**config.mk**
```make
export PLATFORM = asap7
export DESIGN_NAME = fm_iq_mod
export DESIGN_NICKNAME = d
export VERILOG_FILES = /design/src/rtl/fm_iq_mod.sv
export SDC_FILE = /design/constraint.sdc
export NUM_CORES = 2
export LEC_CHECK = 0
export ABC_AREA = 1
export ABC_CLOCK_PERIOD_IN_PS = 1400
export BUFFER_PORTS_ARGS = -buffer_cell BUFx2_ASAP7_75t_R
export CORE_ASPECT_RATIO = 1.2
export CORE_MARGIN = 2
export CORE_UTILIZATION = 50
export CORNER = WC
export DETAILED_ROUTE_END_ITERATION = 7
export PLACE_DENSITY_LB_ADDON = 0.05
export SLEW_MARGIN = 20
export SYNTH_ARGS = -nofsm -noshare
export SYNTH_HDL_FRONTEND = slang
export SYNTH_SLANG_ARGS = --single-unit
```
**constraint.sdc**
```tcl
# times in ps, capacitances in fF
create_clock -name aclk -period 1400 [get_ports aclk]
set_input_delay 70 -clock aclk [delete_from_list [all_inputs] [get_ports aclk]]
set_output_delay 70 -clock aclk [all_outputs]
set_load 5 [all_outputs]
```
**src/rtl/fm_iq_mod.sv**
```systemverilog
// fm_iq_mod: audio -> deviation-scaled phase accumulator -> pipelined CORDIC -> constant-envelope {Q,I}
// Define FM_IQ_MOD_PREEMPH_EN to add a first-order pre-emphasis stage ahead of the accumulator.
module fm_iq_mod #(
  parameter int PHASE_W = 32,
  parameter int STAGES  = 16,
  parameter int AMP     = 19898
) (
  input  logic        aclk,
  input  logic        aresetn,
  input  logic [15:0] audio,
  input  logic        audio_valid,
  output logic        audio_ready,
  input  logic [15:0] dev_gain,
  output logic [31:0] out,
  output logic        out_valid,
  input  logic        out_ready
);
  localparam int XW = 20;
  localparam logic signed [XW-1:0] X0  = XW'(AMP * 4);
  localparam logic signed [XW-1:0] LIM = XW'(32767);
  localparam logic [15:0] ATAN [16] = '{16'd8192, 16'd4836, 16'd2555, 16'd1297, 16'd651, 16'd326,
                                        16'd163, 16'd81, 16'd41, 16'd20, 16'd10, 16'd5, 16'd3,
                                        16'd1, 16'd1, 16'd0};
  logic en, accept, src_v, a_v, fold;
  logic [15:0] src_a, src_g, theta;
  logic signed [31:0] prod;
  logic [PHASE_W-1:0] acc, inc;
  logic signed [XW-1:0] xs [STAGES], ys [STAGES], xn [STAGES], yn [STAGES];
  logic [15:0] zs [STAGES], zn [STAGES];
  logic [STAGES-1:0] vs;
  function automatic logic [15:0] sat_iq(input logic signed [XW-1:0] v);
    logic signed [XW-1:0] s;
    s = v >>> 2;
    return s > LIM ? 16'h7fff : s < -LIM ? 16'h8001 : s[15:0];
  endfunction
  assign en = ~(out_valid & ~out_ready);
  assign audio_ready = en;
  assign accept = audio_valid & en;
`ifdef FM_IQ_MOD_PREEMPH_EN
  logic [15:0] prev, pre_a, pre_g;
  logic pre_v;
  logic signed [16:0] diff;
  assign diff = $signed({audio[15], audio}) - ($signed({prev[15], prev}) >>> 1);
  always_ff @(posedge aclk or negedge aresetn)
    if (!aresetn) begin
      prev <= '0;
      pre_a <= '0;
      pre_g <= '0;
      pre_v <= 1'b0;
    end else if (en) begin
      prev <= accept ? audio : prev;
      pre_a <= diff[16] != diff[15] ? {diff[16], {15{~diff[16]}}} : diff[15:0];
      pre_g <= dev_gain;
      pre_v <= accept;
    end
  assign src_a = pre_a;
  assign src_g = pre_g;
  assign src_v = pre_v;
`else
  assign src_a = audio;
  assign src_g = dev_gain;
  assign src_v = accept;
`endif
  assign prod = $signed({{16{src_a[15]}}, src_a}) * $signed({16'd0, src_g});
  assign inc = PHASE_W'(prod);
  assign theta = acc[PHASE_W-1 -: 16];
  // Quadrants 1 and 2 start from -AMP so the CORDIC only ever rotates within +/-pi/2
  assign fold = theta[15] ^ theta[14];
  always_comb
    for (int i = 0; i < STAGES; i++) begin
      xn[i] = zs[i][15] ? xs[i] + (ys[i] >>> i) : xs[i] - (ys[i] >>> i);
      yn[i] = zs[i][15] ? ys[i] - (xs[i] >>> i) : ys[i] + (xs[i] >>> i);
      zn[i] = zs[i][15] ? zs[i] + ATAN[i] : zs[i] - ATAN[i];
    end
  // The last micro-rotation feeds the saturating output register directly
  always_ff @(posedge aclk or negedge aresetn)
    if (!aresetn) begin
      acc <= '0;
      a_v <= 1'b0;
      vs <= '0;
      out <= '0;
      out_valid <= 1'b0;
      for (int i = 0; i < STAGES; i++) begin
        xs[i] <= '0;
        ys[i] <= '0;
        zs[i] <= '0;
      end
    end else if (en) begin
      acc <= src_v ? acc + inc : acc;
      a_v <= src_v;
      xs[0] <= fold ? -X0 : X0;
      ys[0] <= '0;
      zs[0] <= {theta[15] ^ fold, theta[14:0]};
      for (int i = 1; i < STAGES; i++) begin
        xs[i] <= xn[i-1];
        ys[i] <= yn[i-1];
        zs[i] <= zn[i-1];
      end
      vs <= {vs[STAGES-2:0], a_v};
      out <= vs[STAGES-1] ? {sat_iq(yn[STAGES-1]), sat_iq(xn[STAGES-1])} : out;
      out_valid <= vs[STAGES-1];
    end
endmodule

```
==> results by group <==
Hold path
  – Worst min path class: in -> reg
  – Hold Crit Endpoint: acc[5]
  – Worst Min Path Start: audio_valid
  – Worst Hold Depth: 4

Timing
  – Rel. slew slack: 24.7%
  – Period utilization: 81.1%
  – RSZ-0062 raised after global routing: false
  – Fin worst setup slack: 264 ps
  – Minimum clock period: 1136 ps
  – Max Clk Rate: 880 MHz
  – Fin. max-slew vios: 0
  – Clock skew: 16.1 ps
  – Final hold violations: 0
  – Setup TNS: 0 ps
  – Final setup viols: 0
  – Worst Tran Pin Value: 241 ps

Worst setup path
  – R2R cell count: 25
  – Startpoint Class: input port
  – RR Startpoint: zs[31]
  – CP required: 1490 ps
  – R2R setup slack: 298 ps
  – Crit-path cells: BUFx2, INVx1, BUFx3, NOR2x1, FAx1, INVx1, FAx1, INVx1, FAx1, INVx1, FAx1, FAx1, FAx1, XOR2x2, AND2x2, AOI21x1, OR3x1, OA211x2, OA21x2, XOR2x2, AOI21x1
  – Largest delay share family, worst path: adder cells
  – Most used cell, CP: FAx1
  – Slowest cell delay on critical path: 124 ps
  – Worst Path Class, Setup: in -> reg
  – Worst r2r dst: ys[18]
  – CP bufs+invs: 6
  – Crit end category: flop
  – Critical path peak fanout: 8
  – Slowest CP cell: FAx1
  – WP data arrival: 1226 ps

Global routing
  – Vias in the first global route: 81.8k
  – Largest net degree at the start of global routing: 72
  – Gr ovfl total: 0
  – GRT Total Usage: 10.6%
  – First-pass GRT wire length: 42.1 mm

Route
  – Vias/cell: 7.29
  – DRT iter0 DRCs: 1,495
  – Residual DRC count: 0
  – Total wire length: 26.5 mm
  – WL per Instance: 2.25 µm
  – M3 wire length: 15.4 mm
  – Wire length on M2: 9.59 mm
  – Antenna viol nets, final: 0
  – Total via count in the routed design: 85.8k
  – DR WL M4: 1.19 mm
  – TritonRoute pass-1 iters: 5

Place
  – Post-place setup slack: 124 ps
  – Buffers on Ports: 69
  – HPWL after DPL: 21.2 mm
  – Placed cell areas: 1320 µm²
  – Gpl congestion: 0.578

Yosys
  – Mapped Avg Cell Area: 0.121 µm²
  – Synth top area share: 26.1%
  – Sequential area share after synthesis: 26.1%
  – Synth Instances: 10.6k
  – Cell area after synthesis: 1290 µm²
  – Flops & latches, synth: 885
  – Yosys warns: 1
  – Largest area contributor in the netlist: DFFASRHQNx1
  – Synth top area cells: DFFASRHQNx1 (26%), XOR2x2 (7.8%), NOR2x1 (7.6%), NAND2x1 (7.4%), AO21x1 (6.6%)
  – Synth cell types: 48

CTS
  – CTS Buffer Depth: 3
  – Clk root buf: BUFx16f
  – Cts bufs inserted: 56
  – CTS sink count: 885
  – CTS clk-pin slew, worst paths: 22 ps
  – H-tree levels: 2
  – TritonCTS clock tree: built
  – Clock Latency Late Sink: 139 ps

Floorplanning
  – Die area: 2990 µm²
  – Initial Util: 50.2%
  – Ports: 70
  – Rows: 205
  – Die width: 50.3 µm
  – Core area: 2560 µm²
  – Die Ht: 59.5 µm

Job
  – MaxCap Viol Count: 0

Layout
  – Fin util: 52.8%
  – Layout cell share with drive strength beyond 1: 22.2%
  – Multi-input gate area: 844 µm²
  – Final net count: 11.6k
  – Synth-to-Final Area Change: 5.03%
  – Design area: 1350 µm²
  – Most frequent cells in the layout: INVx1 (1,461), NOR2x1 (1,111), NAND2x1 (1,087)
  – Diodes inserted: 0
  – Storage element area: 335 µm²
  – Commonest non-fill, non-tap cell in the layout: INVx1
  – Filler instances: 14.1k

Run status
  – Status: complete, no violations
worst max-delay path by stage:
stage	start	end	slack (ps)	depth (start not counted)
5_1_grt	audio[15]	acc[29]	200	21
2_1_floorplan	audio[15]	acc[27]	248	20
3_5_place_dp	audio[15]	acc[29]	124	21
3_3_place_gp	audio[15]	acc[29]	134	21
4_1_cts	audio[15]	acc[29]	282	21
6_report	audio[15]	acc[29]	264	21
per-layer routing:
metal / vias to the layer above / share of wire, % / global-route usage [%]
M7: - / 0 / 0
M6: 0 / 0 / 0
M5: 0 / 1.4 / 1.09
M4: 192 / 4.5 / 0.977
M3: 2506 / 58 / 25.8
M2: 49700 / 36 / 22.3
M1: 33400 / - / -
sequential cells by signal (all words and copies together) (netlist names):
register,count
xs,282
vs,16
zs,239
ys,282
acc,32
a_v,1
out_valid,1
out,32
kinds of logic after synthesis:
family                     Yosys count  share of synthesized area [%]
and+or+nand+nor                   3612                           25.3
AOI/OAI and AO/OA                 2829                           23.8
buffers and inverters             2028                           8.22
DFF                                885                           26.1
xor gates and xnor gates           863                           10.8
adders and majority gates          389                           5.80
other                                1                        0.00340
what timing repair did:
action,CTS,global route
setup endpoints to repair,0,0
setup buffers,0,0
endpoints found under the hold margin,67,0
hold buffers,7,0
layout make-up:
class                      instances  area share, %
sequential                       885           24.9
tie                              885           2.87
multi-input combinational       7693           62.5
timing repair buffer             200           1.50
inverter                        1486           4.85
clock inverter                    26          0.174
tap                              513           1.11
clock buffer                      80           2.11
synthesized netlist by cell type, drive strengths merged:
cell       instances
INV             1486
NOR2            1116
NAND2           1098
AO21             978
DFFASRHQN        885
AND2             852
OAI21            714
XOR2             627
BUF              542
AOI21            465
FA               322
OA21             279
XNOR2            236
OAI22            209
OR3              187
AND3             147
AO32             103
NAND3             75
OR2               73
MAJ               67
NOR3              30
AO22              24
AND4              23
AOI22             19
AO221             11
OA211             10
OA22               7
OR4                6
AOI211             4
AOI221             4
AND5               3
OR5                2
AO31               1
OA31               1
TIEHI              1
per-stage QoR:
stage / hold slack, ps / instances
2_1_floorplan: 41.8 / 11500
3_3_place_gp: 81.6 / 11600
3_5_place_dp: 84.0 / 11700
4_1_cts: 0.0854 / 11800
5_1_grt: 7.81 / 11800
6_report: 17.2 / 11800
worst min-delay path, stage by stage:
cell	delay, ps
BUFx2	19
BUFx2	40
AO21x1	37
OAI21x1	11
Power is left out: the tool's default activity adds up to more than one toggle a clock period on the data nets, which glitch-free logic cannot reach.
